### config.mk
export PLATFORM = ihp-sg13g2
export DESIGN_NAME = xy_input_requester
export DESIGN_NICKNAME = d
export VERILOG_FILES = /design/src/rtl/noc_pkg.sv /design/src/rtl/sync_fifo.sv /design/src/rtl/xy_input_requester.sv
export SDC_FILE = /design/constraint.sdc
export NUM_CORES = 1
export LEC_CHECK = 0
export ABC_AREA = 1
export BUFFER_PORTS_ARGS = -buffer_cell sg13g2_buf_2
export CAP_MARGIN = 0
export CORE_MARGIN = 22
export CORE_UTILIZATION = 55
export CTS_CLUSTER_SIZE = 6
export DETAILED_ROUTE_END_ITERATION = 16
export PLACE_DENSITY_LB_ADDON = 0.08
export SETUP_SLACK_MARGIN = 0.4
export SYNTH_ARGS = -nofsm -noshare
export SYNTH_HDL_FRONTEND = slang
export SYNTH_SLANG_ARGS = --single-unit
### constraint.sdc
create_clock -name clk_i -period 1.5 [get_ports clk_i]
set_input_delay 0.225 -clock clk_i [delete_from_list [all_inputs] [get_ports clk_i]]
set_output_delay 0.225 -clock clk_i [all_outputs]
set_load 0.005 [all_outputs]
### src/rtl/noc_pkg.sv
// Shared router definitions: output port indices, input-unit FSM states and XY routing.
package noc_pkg;

   localparam logic [2:0] PORT_LOCAL = 3'd0;
   localparam logic [2:0] PORT_NORTH = 3'd1;
   localparam logic [2:0] PORT_EAST  = 3'd2;
   localparam logic [2:0] PORT_SOUTH = 3'd3;
   localparam logic [2:0] PORT_WEST  = 3'd4;

   typedef enum logic [1:0] {
      IDLE = 2'd0,
      REQ  = 2'd1,
      SEND = 2'd2
   } state_e;

   // Dimension-ordered routing: resolve X fully before Y.
   function automatic logic [2:0] xy_route(input int unsigned dest_x, input int unsigned dest_y,
                                           input int unsigned x_id, input int unsigned y_id);
      if (dest_x > x_id) return PORT_EAST;
      if (dest_x < x_id) return PORT_WEST;
      if (dest_y > y_id) return PORT_NORTH;
      if (dest_y < y_id) return PORT_SOUTH;
      return PORT_LOCAL;
   endfunction

endpackage

### src/rtl/sync_fifo.sv
// Small synchronous FIFO with wrap-bit pointers and a combinational head for same-cycle routing.
module sync_fifo #(
   parameter int DATA_W     = 8,
   parameter int FIFO_DEPTH = 4
) (
   input  logic              clk_i,
   input  logic              rst_ni,
   input  logic              push,
   input  logic [DATA_W-1:0] push_data,
   input  logic              pop,
   output logic [DATA_W-1:0] head,
   output logic              full,
   output logic              empty
);

   localparam int AW = $clog2(FIFO_DEPTH);

   logic [AW:0]       wr_ptr_reg;
   logic [AW:0]       rd_ptr_reg;
   logic [DATA_W-1:0] mem [FIFO_DEPTH];

   always_ff @(posedge clk_i) begin
      if (!rst_ni) begin
         wr_ptr_reg <= '0;
         rd_ptr_reg <= '0;
      end else begin
         if (push) wr_ptr_reg <= wr_ptr_reg + (AW+1)'(1);
         if (pop)  rd_ptr_reg <= rd_ptr_reg + (AW+1)'(1);
      end
   end

   // Storage needs no reset: the pointers alone define what is valid.
   always_ff @(posedge clk_i) begin
      if (push) mem[wr_ptr_reg[AW-1:0]] <= push_data;
   end

   assign head  = mem[rd_ptr_reg[AW-1:0]];
   assign empty = (wr_ptr_reg == rd_ptr_reg);
   assign full  = (wr_ptr_reg[AW] != rd_ptr_reg[AW]) &&
                  (wr_ptr_reg[AW-1:0] == rd_ptr_reg[AW-1:0]);

endmodule

### src/rtl/xy_input_requester.sv
// Router input unit: buffers flits, XY-routes the head and requests the output arbiter until granted.
// Optional REQ_STALL_CNT_EN adds stall_o, flagging requests left ungranted for STALL_LIMIT cycles.
module xy_input_requester
   import noc_pkg::*;
#(
   parameter int OUT_N       = 5,
   parameter int DATA_W      = 8,
   parameter int COORD_W     = 2,
   parameter int X_ID        = 1,
   parameter int Y_ID        = 1,
   parameter int FIFO_DEPTH  = 4,
   parameter int STALL_LIMIT = 8
) (
   input  logic              clk_i,
   input  logic              rst_ni,
   input  logic [DATA_W-1:0] data_i,
   input  logic              valid_i,
   output logic              ready_o,
   output logic [OUT_N-1:0]  req_o,
   input  logic [OUT_N-1:0]  grant_i,
   output logic [DATA_W-1:0] data_o,
   output logic              valid_o
`ifdef REQ_STALL_CNT_EN
   ,
   output logic              stall_o
`endif
);

   state_e            state_reg, state_next;
   logic              push, pop, full, empty, grant_hit;
   logic [DATA_W-1:0] head;
   logic [2:0]        route;
   logic [DATA_W-1:0] data_reg;
   logic              valid_reg;

   sync_fifo #(
      .DATA_W     (DATA_W),
      .FIFO_DEPTH (FIFO_DEPTH)
   ) u_fifo (
      .clk_i     (clk_i),
      .rst_ni    (rst_ni),
      .push      (push),
      .push_data (data_i),
      .pop       (pop),
      .head      (head),
      .full      (full),
      .empty     (empty)
   );

   assign ready_o = !full;
   assign push    = valid_i & ready_o;
   assign route   = xy_route(32'(head[COORD_W-1:0]), 32'(head[2*COORD_W-1:COORD_W]),
                             32'(X_ID), 32'(Y_ID));

   genvar gi;
   generate
      for (gi = 0; gi < OUT_N; gi++) begin : g_req
         assign req_o[gi] = (state_reg == REQ) && (route == 3'(gi));
      end
   endgenerate

   // Only the grant bit matching our own request can be set in the AND.
   assign grant_hit = |(req_o & grant_i);
   assign pop       = grant_hit;

   // A push is counted as non-empty so the request rises the cycle after the flit lands.
   always_comb begin
      state_next = state_reg;
      case (state_reg)
         IDLE:    if (push || !empty) state_next = REQ;
         REQ:     if (grant_hit) state_next = SEND;
         SEND:    state_next = (push || !empty) ? REQ : IDLE;
         default: state_next = IDLE;
      endcase
   end

   always_ff @(posedge clk_i) begin
      if (!rst_ni) begin
         state_reg <= IDLE;
         data_reg  <= '0;
         valid_reg <= 1'b0;
      end else begin
         state_reg <= state_next;
         valid_reg <= grant_hit;
         if (grant_hit) data_reg <= head;
      end
   end

   assign data_o  = data_reg;
   assign valid_o = valid_reg;

`ifdef REQ_STALL_CNT_EN
   localparam int CNT_W = $clog2(STALL_LIMIT) + 1;
   logic [CNT_W-1:0] stall_cnt_reg;

   always_ff @(posedge clk_i) begin
      if (!rst_ni || grant_hit) begin
         stall_cnt_reg <= '0;
      end else if (state_reg == REQ && stall_cnt_reg != '1) begin
         stall_cnt_reg <= stall_cnt_reg + CNT_W'(1);
      end
   end

   assign stall_o = (stall_cnt_reg >= CNT_W'(STALL_LIMIT));
`else
   localparam int STALL_LIMIT_UNUSED = STALL_LIMIT;
`endif

endmodule
* Word-level counts from Yosys, hierarchy flattened *
Memory sizes are Yosys's and may differ from the RTL's. A register that Yosys moved wholly into a read port is not among the register bits.
Cells that the tools add are included.

storage, ports and cells
  register bits = 17
  bits in latches = 0
  memory bits (writable) = 32
  memory bits (read-only) = 0
  input port bits = 16
  output and inout bits = 15
  logic and storage cells = 64
  memories = 1

cells by class
  add/subtract/negate cells = 2
  $mul = 0
  div/mod/pow operators = 0
  order comparisons = 4
  equality and inequality tests = 11
  shifts and indexed selects = 0
  muxes and demuxes = 26
  bitwise operators = 2
  reductions and logical operators = 13

memories
  memory      depth  width  rd ports  clocked after Yosys merged registers in  write ports  line             RTL
  u_fifo.mem  4      8      1         1                                        1            sync_fifo.sv:20  logic [DATA_W-1:0] mem [FIFO_DEPTH];

operators by type and width
  cell                                                                             number
  3-bit 2-to-1 mux                                                                 8
  1-bit 2-to-1 mux                                                                 13
  2-bit 2-to-1 mux                                                                 4
  3-bit by 1-bit adder with 3-bit output, second input constant                    2
  3-bit by 2-bit equality test with 1-bit output, second input constant            2
  1-bit logical AND                                                                6
  2-bit one-hot mux with 3 select lines                                            1
  5-bit AND                                                                        1
  5-bit OR reduction                                                               1
  2-bit by 1-bit greater-than comparator with 1-bit output, second input constant  2
  2-bit by 1-bit less-than comparator with 1-bit output, second input constant     2
  2-bit inequality test, second input constant                                     2
  3-bit by 1-bit equality test with 1-bit output, second input constant            1
  3-bit equality test                                                              1
  3-bit equality test, second input constant                                       1
  3-bit logical NOT                                                                1
  2-bit by 1-bit equality test with 1-bit output, second input constant            1
  2-bit equality test                                                              1
  2-bit equality test, second input constant                                       1
  1-bit logical NOT                                                                2
  2-bit logical NOT                                                                1
  2-bit AND reduction                                                              1
  1-bit AND                                                                        1
  1-bit logical OR                                                                 1
  1-bit inequality test                                                            1

* Longest topological paths before layout *
Gate-level depths: netlist of run 1.

  word-level depth = 18
  gate-level depth with buffers = 14
  depth with buffers taken out = 12

* Hierarchy *
A second synthesis of run 1 with hierarchy kept.

second synthesis, totals
  cell total of the unflattened synthesis = 302
  area total of the unflattened synthesis = 4,699.3 µm²

modules (own cells, without submodules)
  module              instances  cells an instance  area an instance (µm²)  seq. area each (µm²)
  sync_fifo           1          220                3,492.7                 1,959.6
  xy_input_requester  1          82                 1,206.6                 538.9

* Worst setup path after synthesis of run 1 *
No wires, ideal clock.

  path kind = register to register
  from = register (tool-made name)
  to = register data_reg[5], in the netlist data_o[5]
  setup time = 118 ps
  arrival = 1,195 ps
  data required time = 1,382 ps
  setup slack = 187 ps
  stages on the path, launching flop included = 14
  path buffers = 3
  clock period less this slack = 1,313 ps
  path through = dfrbpq_1 -> buf_16 -> inv_8 -> buf_16 -> nand2_2 -> nand3_1 -> a21oi_2 -> nand2_2 -> nor3_1 -> nor2_2 -> nand2_2 -> buf_8 -> nand2_2 -> nor2b_2

RTL lines
  item                    line                      RTL
  end signal: assignment  xy_input_requester.sv:80  data_reg <= '0;
  end signal: assignment  xy_input_requester.sv:85  if (grant_hit) data_reg <= head;
  end: declaration        xy_input_requester.sv:33  logic [DATA_W-1:0] data_reg;

==> results of run 1 <==
-- metrics by stage --
step	hold slack [ns]	utilization (%)	instance area [um2]	setup slack, ns
3_3_place_gp	0.277	63.2	5230	0.158
5_1_grt	0.145	73.0	6040	0.0788
2_1_floorplan	0.266	-	5010	0.231
3_5_place_dp	0.279	63.2	5230	0.0915
6_report	0.159	73.0	6040	0.136
4_1_cts	0.153	67.3	5570	0.180
-- cells by family after synthesis --
logic type	Yosys count	share of synthesized area (%)
AND/OR/NAND/NOR	140	24.5
flip-flops	51	54.2
AO/OA/AOI/OAI	49	10.1
buffers and inverters	38	7.87
XOR/XNOR	5	1.57
multiplexers	4	1.61
other	1	0.157
-- layout make-up --
class | count | area (um2) | area share (%)
clock inverters | 5 | 27.2 | 0.450
clock buffers | 9 | 131 | 2.16
repair buffers | 80 | 916 | 15.2
inverters | 28 | 174 | 2.88
flip-flops and latches | 51 | 2510 | 41.5
tie cells | 51 | 370 | 6.12
multi-input cells | 198 | 1910 | 31.7
-- tightest hold or removal path, cell delays in order --
cell	delay, ns
buf_2	0.06
nand2_2	0.03
o21ai_1	0.04
-- path summary, 6_finish.rpt --
path / from / to / slack (ns) / cells after the start
worst max register to register: register / register / 0.14 / 12
worst min register to register: u_fifo.mem[2][5] / u_fifo.mem[2][5] / 0.29 / 2
worst min-delay path: data_i[4] / u_fifo.mem[3][4] / 0.16 / 3
worst max-delay path: register / register / 0.14 / 12
-- cell usage after synthesis --
master    number  area share [%]
a21oi_1       13             2.6
a21oi_2        3            0.94
a22oi_1        3            0.71
and2_1         2            0.39
buf_1          4            0.63
buf_16         2             2.0
buf_4          2            0.63
buf_8          2             1.0
dfrbpq_1      51              54
inv_1         26             3.1
inv_2          1            0.16
inv_8          1            0.39
mux2_1         3             1.2
mux2_2         1            0.43
nand2_1       65              10
nand2_2       10             2.4
nand2b_1       5            0.98
nand3_1        9             1.8
nand3b_1       2            0.55
nor2_1        33             5.2
nor2_2         5             1.2
nor2b_1        2            0.39
nor2b_2        1            0.28
nor3_1         6             1.2
o21ai_1       30             5.9
tiehi          1            0.16
xnor2_1        2            0.63
xor2_1         3            0.94
-- cell usage in the layout (no fill, tap or decap), drive strengths merged --
cell | netlist | final
buf | 10 | 89
nor2b | 3 | 3
a21oi | 16 | 16
nor2 | 38 | 38
xnor2 | 2 | 2
a22oi | 3 | 3
o21ai | 30 | 30
nand3b | 2 | 2
nand2 | 75 | 75
nand3 | 9 | 9
nor3 | 6 | 6
nand2b | 5 | 5
mux2 | 4 | 4
inv | 28 | 33
xor2 | 3 | 3
dfrbpq | 51 | 51
and2 | 2 | 2
tiehi | 1 | 51
-- routing by layer --
metal	vias to the layer above	GRT usage (%)	share of wire [%]
Metal5	-	0	0
Metal4	0	0.132	2.3
Metal3	23	9.89	45
Metal2	989	15.2	53
Metal1	1170	-	-
-- power breakdown --
group | switching (mW) | internal (mW) | total (mW)
logic | 0.514 | 0.478 | 0.992
registers | 0.137 | 2.29 | 2.43
clock network | 0.302 | 0.232 | 0.534
-- repair_timing --
item,4_1_cts,5_1_grt
resized for setup,19,59
pin swaps,11,6
setup buffers,14,18
hold endpoints to repair,0,0
setup endpoints to repair,53,57
==> reports/metrics.yaml, run 1 <==
grt:
  antenna_found_initial: 0
  grt_pass1_vias: 2162
  grt_pass1_wl_mm: 12.4
  overflow: 0
  grt_start_max_net_pins: 9
  grtUsageTotal_pct: 6.13
placement:
  port_buffers: 30
  place_congestion: 0.504
  dp.cells: 376
  dpl.hpwl_mm: 5.88
sta:
  setup_viol: 0
  worst_pin_slew_ns: 0.208
  hold_viol: 0
  max_slew_margin_pct: 91.7
  fin_crit_ns: 1.36
  setup-tns-final_ns: 0
  timing.fmax_mhz: 733
  drv_fanout: 0
  period_share_pct: 90.9
  finClkSkew_ns: 0.00383
  maxSlewViolCount: 0
  rsz0062_at_grt: "yes"
route:
  drc: 0
  wirelength_mm: 8.58
  dr_total_vias: 2182
  vias_per_cell: 5.17
  drtIter0Drc: 112
  drt-wirelength-per-cell_um: 20.3
  first_pass_iters: 4
  ant_nets: 0
  wl_metal3_mm: 3.87
  dr_wl_metal4_um: 196
  metal2Wirelength_mm: 4.52
clocking:
  clk_pin_slew_ns: 0.05
  cts_num_sinks: 51
  cts_tree: "done"
  cts_buffer_depth: 2
  htreeDepth: 3
  clockRootBuffer: "buf_4"
  cts_buffers: 9
  clk_latency_ns: 0.23
  cts_hold_buf: 0
critical_path:
  crit_family: "simple AND/OR/NAND/NOR gates"
  required_ns: 1.59
  path_class: "reg2reg"
  crit_top_cell: "nand2_2"
  worstPathArrival_ns: 1.45
  critical_path.slowest_cell: "dfrbpq_2"
  cp-start-kind: "register"
  end_kind: "register"
  path_max_fanout: 7
  critPathBufInv: 3
  path_cells: "inv_8, nand2_2, nand3_1, a21oi_2, nand2_2, buf_1, nor3_2, nor2_2, nand2_2, buf_8, nand2_2, a21oi_2"
  critical-path-max-stage-delay_ns: 0.26
finish:
  finalNonFillerCells: 422
  antenna_cells: 0
  largest_register_ffs: 32
  synthToLayoutAreaGrowth_pct: 31.0
  nNetsFinal: 435
  fillers: 380
  drive_gt1_share_pct: 32.0
die:
  rows: 24
  initial_core_util_pct: 55.7
  die_height_um: 136
  nWellTaps: 0
  dieArea_um2: 18400
  core_area_um2: 8270
  ios: 31
  die_x_um: 136
status:
  outcome: "finished, final reports clean"
pwr:
  ir_drop_mv: 6.93
  leakage_nw: 181
  finalPower_mw: 3.96
  p_per_area_nw_per_um2: 655
flow_run:
  cap_violations: 0
synth:
  syn_avg_cell_area_um2: 16.0
  synth_cell_type_count: 28
  synth_warnings: 1
  synthCells: 288
  ys_ff_latch: 51
  netlist_area_um2: 4610
  yosysSeqAreaShare_pct: 54.2
worst_hold_path:
  hp-class: "in2reg"
No activity file was read; power rests on OpenSTA's default activity.
==> inputs of run 2 (changes only) <==
ABC_AREA = default   (was 1)
CELL_PAD_IN_SITES_DETAIL_PLACEMENT = 1   (was default)
CELL_PAD_IN_SITES_GLOBAL_PLACEMENT = 2   (was default)
CORE_UTILIZATION = 42   (was 55)
==> run 2 against run 1 <==
Effect of this change: clock-buffer cell count increased by 2; worst setup slack got worse by 0.086 ns; combinational power decreased by 2%; hold slack improved by 0.018 ns; fmax decreased by 5.9%; sequential power about the same; clock skew increased by 0.0032 ns; critical path type unchanged.
==> reports/metrics.yaml, run 2 <==
status:
  outcome: "finished, final reports clean"
sta:
  timing.fmax_mhz: 690  # -5.9%
  max_slew_margin_pct: 93.3  # +1.6 points
  setup_viol: 0  # unchanged
  drv_fanout: 0  # unchanged
  worst_pin_slew_ns: 0.168  # -0.0398 ns
  fin_crit_ns: 1.45  # +0.0860 ns
  period_share_pct: 96.6  # +5.7 points
  maxSlewViolCount: 0  # unchanged
  rsz0062_at_grt: "yes"
  finClkSkew_ns: 0.00701  # +0.00318 ns
  hold_viol: 0  # unchanged
  hold_ws_ns: 0.176  # +0.0177 ns
finish:
  synthToLayoutAreaGrowth_pct: 25.7
  antenna_cells: 0  # unchanged
  final_cell_mix: "tiehi (51), dfrbpq_1 (43), mux2_1 (41)"
  layout_commonest_cell: "tiehi"
  drive_gt1_share_pct: 25.5  # -6.5 points
  largest_register_ffs: 32  # unchanged
  nNetsFinal: 301  # -31%
  fillers: 629  # +66%
  postLayoutCoreUtil_pct: 54.5  # -19 points
die:
  dieArea_um2: 21100  # +15%
  initial_core_util_pct: 43.3  # -12 points
  nWellTaps: 0  # unchanged
  die_x_um: 145  # +7.0%
  die_height_um: 145  # +7.0%
  rows: 26  # +8.3%
  ios: 31  # unchanged
  core_area_um2: 9910  # +20%
synth:
  synth_common_cells: "dfrbpq_1 (51), mux2_1 (41), and2_1 (13)"
  yosysSeqAreaShare_pct: 58.2  # +4.0 points
  synthCells: 171  # -41%
  syn_avg_cell_area_um2: 25.1  # +57%
  yosysMostFrequentCell: "dfrbpq_1"
  yosysTopAreaCellShare_pct: 58.2  # +4.0 points
  synth_flop_cell: "dfrbpq_1"
  synth_cell_type_count: 28  # unchanged
  yosysTopAreaCell: "dfrbpq_1"
  netlist_area_um2: 4290  # -6.9%
  ys_ff_latch: 51  # unchanged
  synth_area_leaders: "dfrbpq_1 (58%), mux2_1 (17%), mux4_1 (7.1%)"
  synth_warnings: 1  # unchanged
critical_path:
  critical_path.slowest_cell: "mux4_1"
  required_ns: 1.60  # about the same
  path_cells: "buf_2, mux4_1, nor4_2, a21oi_1, o21ai_1, buf_8, buf_1, xnor2_1, nor2_1"
  cp-start-kind: "register"
  worstPathArrival_ns: 1.55  # +0.10 ns
  end_kind: "register"
  path_class: "reg2reg"
  path_max_fanout: 8  # +1
  critical-path-max-stage-delay_ns: 0.27  # about the same
pwr:
  p_per_area_nw_per_um2: 739  # +13%
  pwr-share-comb_pct: 24.5  # -0.6 points
  power.share.clock_pct: 13.9  # +0.4 points
  leakage_nw: 285  # +57%
  swShare_pct: 20.2  # -3.9 points
  ir_drop_mv: 3.60  # -48%
  p_switching_uw: 805  # -16%
  internal-power_mw: 3.18  # +5.9%
  seqPwrFrac_pct: 61.6  # +0.2 points
grt:
  overflow: 0  # unchanged
  grt_pass1_wl_mm: 11.8  # -4.4%
  grt_start_max_net_pins: 9  # unchanged
  grtUsageTotal_pct: 5.11  # -1.0 points
  antenna_found_initial: 0  # unchanged
  grt_pass1_vias: 1727  # -20%
clocking:
  clockRootBuffer: "buf_4"
  clk_pin_slew_ns: 0.05  # about the same
  cts_buffers: 9  # unchanged
  htreeDepth: 3  # unchanged
  clk_latency_ns: 0.24  # about the same
  cts_hold_buf: 0  # unchanged
  cts_num_sinks: 51  # unchanged
  cts_tree: "done"
  cts_buffer_depth: 2  # unchanged
route:
  dr_total_vias: 1532  # -30%
  drtIter0Drc: 42  # -63%
  drt-wirelength-per-cell_um: 26.8  # +32%
  drc: 0  # unchanged
  ant_nets: 0  # unchanged
  wirelength_mm: 7.77  # -9.5%
  first_pass_iters: 4  # unchanged
  vias_per_cell: 5.28  # +2.2%
worst_hold_path:
  hp-class: "in2reg"
  hp-start: "rst_ni"
flow_run:
  cap_violations: 0  # unchanged
placement:
  dpl.hpwl_mm: 5.70  # -3.0%
  port_buffers: 30  # unchanged
  place_congestion: 0.511  # +1.4%
## run 2: worst paths after layout
path,end,slack (ns),depth (start not counted)
max,u_fifo.rd_ptr_reg[0],0.05,9
min,state_reg[1],0.18,2
max reg2reg,u_fifo.rd_ptr_reg[0],0.05,9
min reg2reg,u_fifo.mem[0][7],0.32,1
## run 2: kinds of logic (layout without fill, tap and decap cells)
family | after synthesis | count (layout) | synth area share, %
flip-flops | 51 | 51 | 58.2
multiplexers | 49 | 49 | 24.4
AND/OR/NAND/NOR | 44 | 44 | 9.43
buffers and inverters | 13 | 82 | 4.18
AO/OA/AOI/OAI | 7 | 7 | 1.56
XOR/XNOR | 6 | 6 | 2.03
other | 1 | 51 | 0.169
## run 2: layer usage
layer	vias up	track usage (%)	wire length, um
Metal1	832	-	-
Metal2	692	12.9	4270
Metal3	8	8.14	3430
Metal4	0	0	57
Metal5	-	0	0
## run 2: worst max-delay path, delay by kind of cell (launching register included)
kind / cells / cell delay [ns]
mux: 1 / 0.27
xor+xnor: 1 / 0.09
compound gates: 2 / 0.16
buf+inv: 3 / 0.32
simple gates: 2 / 0.26
flops: 1 / 0.22
## run 2: final cells by class
cell class | count | area (um2) | area share [%]
clock buffers | 11 | 145 | 2.69
repair buffers | 61 | 659 | 12.2
tie cells | 51 | 370 | 6.86
clock inverters | 5 | 27.2 | 0.505
flip-flops and latches | 51 | 2510 | 46.6
inverters | 5 | 27.2 | 0.505
multi-input cells | 106 | 1650 | 30.6
## run 2: metrics by stage
step / cell area [um2] / setup TNS [ns] / setup slack, ns / power (mW) / cells
3_3_place_gp: 4920 / 0 / 0.110 / 3.28 / 256
4_1_cts: 5310 / 0 / 0.0935 / 3.99 / 286
6_report: 5390 / 0 / 0.0505 / 3.99 / 290
5_1_grt: 5390 / -0.0254 / -0.0254 / 4.17 / 290
3_5_place_dp: 4920 / 0 / 0.0627 / 3.32 / 256
2_1_floorplan: 4670 / 0 / 0.152 / 3.13 / 221
## run 2: what timing repair did
item | 4_1_cts | 5_1_grt
endpoints found under the setup margin | 47 | 54
setup buffers | 14 | 4
gates resized for setup | 17 | 10
pin swaps | 9 | 7
## run 2: power groups by stage
| stage | clock network, mW | logic [mW] | registers, mW |
|---|---|---|---|
| 6_report | 0.553 | 0.977 | 2.45 |
| 5_1_grt | 0.630 | 1.05 | 2.48 |
| 4_1_cts | 0.578 | 0.950 | 2.46 |
| 3_5_place_dp | 0 | 0.808 | 2.51 |
| 3_3_place_gp | 0 | 0.785 | 2.49 |
| 2_1_floorplan | 0 | 0.693 | 2.44 |
==> inputs of run 3 (changes only) <==
CAP_MARGIN = 5   (was 0)
SETUP_SLACK_MARGIN = 0.5   (was 0.4)
SLEW_MARGIN = 0   (was default)
==> run 3 against run 2 <==
Effect of this change: hold slack better by 0.0023 ns; first-iteration DRC count is 110% higher; register-to-register slack worse by 0.02 ns; non-clock buffer count is 11 higher; flip-flop and latch count stayed put; sequential share of layout area is 0.67 points lower; via count is 5.0% higher; highest routed layer unchanged; sequential power hardly changed; largest cell class unchanged; routed wire length is 6.4% higher; critical path type unchanged; clock-buffer cell count stayed put; global-route usage hardly changed.
==> reports/metrics.yaml, run 3 (same netlist as run 2, synthesis figures left out) <==
status:
  outcome: "finished, final reports clean"
finish:
  final_cell_mix: "tiehi (51), dfrbpq_1 (44), mux2_1 (41)"
  nNetsFinal: 312  # +3.7%
  antenna_cells: 0  # unchanged
  drive_gt1_share_pct: 24.9  # -0.60 points
  largest_register_ffs: 32  # unchanged
  synthToLayoutAreaGrowth_pct: 27.4
  layout_commonest_cell: "tiehi"
  fillers: 623  # -0.95%
pwr:
  leakage_nw: 282  # -1.0%
  ir_drop_mv: 5.35  # +49%
  p_per_area_nw_per_um2: 725  # -1.9%
grt:
  grt_pass1_wl_mm: 11.9  # +0.43%
  grtUsageTotal_pct: 5.12  # +0.0094 points
  antenna_found_initial: 0  # unchanged
  grt_pass1_vias: 1756  # +1.7%
  grt_start_max_net_pins: 9  # unchanged
  overflow: 0  # unchanged
critical_path:
  path_cells: "mux4_1, buf_4, nor2b_2, a21oi_1, o21ai_1, buf_4, buf_2, a21o_1, a21oi_2"
  crit_family: "compound AO/OA/AOI/OAI gates"
  critPathBufInv: 3  # unchanged
  path_class: "reg2reg"
  reg2reg_depth: 9  # unchanged
  path_max_fanout: 6  # -2
  required_ns: 1.60  # about the same
  rrSetupSlack_ns: 0.03  # -0.02 ns
  cp-start-kind: "register"
  end_kind: "register"
  critical_path.slowest_cell: "mux4_1"
  critical-path-max-stage-delay_ns: 0.29  # +0.02 ns
  worstPathArrival_ns: 1.57  # +0.02 ns
  crit_top_cell: "buf_4"
route:
  ant_nets: 0  # unchanged
  drtIter0Drc: 88  # +110%
  metal2Wirelength_mm: 4.57  # +6.8%
  vias_per_cell: 5.34  # +1.1%
  wl_metal3_mm: 3.51  # +2.2%
  first_pass_iters: 4  # unchanged
  drc: 0  # unchanged
  dr_total_vias: 1608  # +5.0%
  wirelength_mm: 8.26  # +6.4%
  dr_wl_metal4_um: 189  # +230%
  drt-wirelength-per-cell_um: 27.5  # +2.5%
placement:
  port_buffers: 30  # unchanged
  dpl.hpwl_mm: 5.73  # +0.47%
  pre_cts_ws_ns: 0.0618  # -0.000955 ns
  place_congestion: 0.520  # +1.9%
clocking:
  clockRootBuffer: "buf_4"
  htreeDepth: 3  # unchanged
  cts_buffers: 9  # unchanged
  clk_latency_ns: 0.23  # about the same
  cts_tree: "done"
  cts_num_sinks: 51  # unchanged
  clk_pin_slew_ns: 0.05  # about the same
  cts_buffer_depth: 2  # unchanged
sta:
  fin_crit_ns: 1.47  # +0.0215 ns
  finClkSkew_ns: 0.00987  # +0.00286 ns
  maxSlewViolCount: 0  # unchanged
  worst_pin_slew_ns: 0.214  # +0.0461 ns
  period_share_pct: 98.1  # +1.4 points
  setup-tns-final_ns: 0  # unchanged
  max_slew_margin_pct: 91.5  # -1.8 points
  setup_viol: 0  # unchanged
  rsz0062_at_grt: "yes"
  timing.fmax_mhz: 680  # -1.5%
  hold_viol: 0  # unchanged
  drv_fanout: 0  # unchanged
  worst_slack_ns: 0.0290  # -0.0215 ns
worst_hold_path:
  hp-class: "in2reg"
  hp-start: "rst_ni"
  hold_path_end: "state_reg[1]"
  hold_depth: 2  # unchanged
flow_run:
  cap_violations: 0  # unchanged
die:
  initial_core_util_pct: 43.3  # unchanged
  die_height_um: 145  # unchanged
  nWellTaps: 0  # unchanged
  rows: 26  # unchanged
  dieArea_um2: 21100  # unchanged
  core_area_um2: 9910  # unchanged
  ios: 31  # unchanged
  die_x_um: 145  # unchanged
run 3: cell types whose count changed in the layout (fill, tap and decap cells not counted):
cell / delta
buf_1: +9
buf_2: +2
a21oi_1: -1
a21oi_2: +1
buf_4: +1
buf_8: -1
dfrbpq_1: +1
dfrbpq_2: -1
nor2_1: +1
nor2_2: -1
run 3: worst reg2reg max path: stages, from the launching register on:
cell,delay [ns]
dfrbpq_2,0.26
mux4_1,0.29
buf_4,0.10
nor2b_2,0.09
a21oi_1,0.08
o21ai_1,0.11
buf_4,0.13
buf_2,0.09
a21o_1,0.13
a21oi_2,0.07
run 3: metal layers:
metal | share of wire, % | global-route usage, % | up-vias
Metal1 | - | - | 854
Metal4 | 2.3 | 0 | 0
Metal5 | 0 | 0 | -
Metal2 | 55 | 12.9 | 723
Metal3 | 42 | 8.14 | 31
run 3: area by class of cell:
cell class | count | area [um2] | area share [%]
sequential | 51 | 2510 | 45.9
clock buffer | 11 | 145 | 2.65
clock inverter | 5 | 27.2 | 0.498
tie | 51 | 370 | 6.77
inverter | 5 | 27.2 | 0.498
timing repair buffer | 72 | 733 | 13.4
multi-input combinational | 106 | 1650 | 30.3
run 3: how the worst max path moves through the flow:
| stage | startpoint | cells after the start | endpoint |
|---|---|---|---|
| after detailed placement | register | 7 | u_fifo.rd_ptr_reg[2] |
| after floorplan | register | 9 | u_fifo.rd_ptr_reg[2] |
| after CTS | register | 5 | req_o[3] |
| after global routing | register | 8 | register |
| final | register | 9 | register |
| after global placement | register | 7 | u_fifo.rd_ptr_reg[2] |
run 3: metrics by stage:
| step | total power, mW | cells | hold WS, ns | instance area (um2) | util, % |
|---|---|---|---|---|---|
| final | 3.96 | 301 | 0.179 | 5470 | 55.2 |
| after global routing | 4.14 | 301 | 0.165 | 5470 | 55.2 |
| after CTS | 3.91 | 293 | 0.170 | 5320 | 53.7 |
| after detailed placement | 3.30 | 254 | 0.311 | 4890 | 49.4 |
| after global placement | 3.26 | 254 | 0.308 | 4890 | 49.4 |
| after floorplan | 3.14 | 221 | 0.299 | 4700 | - |
run 3: timing repair:
action	in CTS	in global routing
pin swaps	12	11
hold buffers	0	0
gates resized for setup	15	12
setup buffers	23	8
endpoints found under the setup margin	56	57
run 3: report_power, final:
group          switching, mW  internal (mW)
clock                  0.303          0.247
combinational          0.366          0.576
sequential             0.148           2.32
total                  0.817           3.15
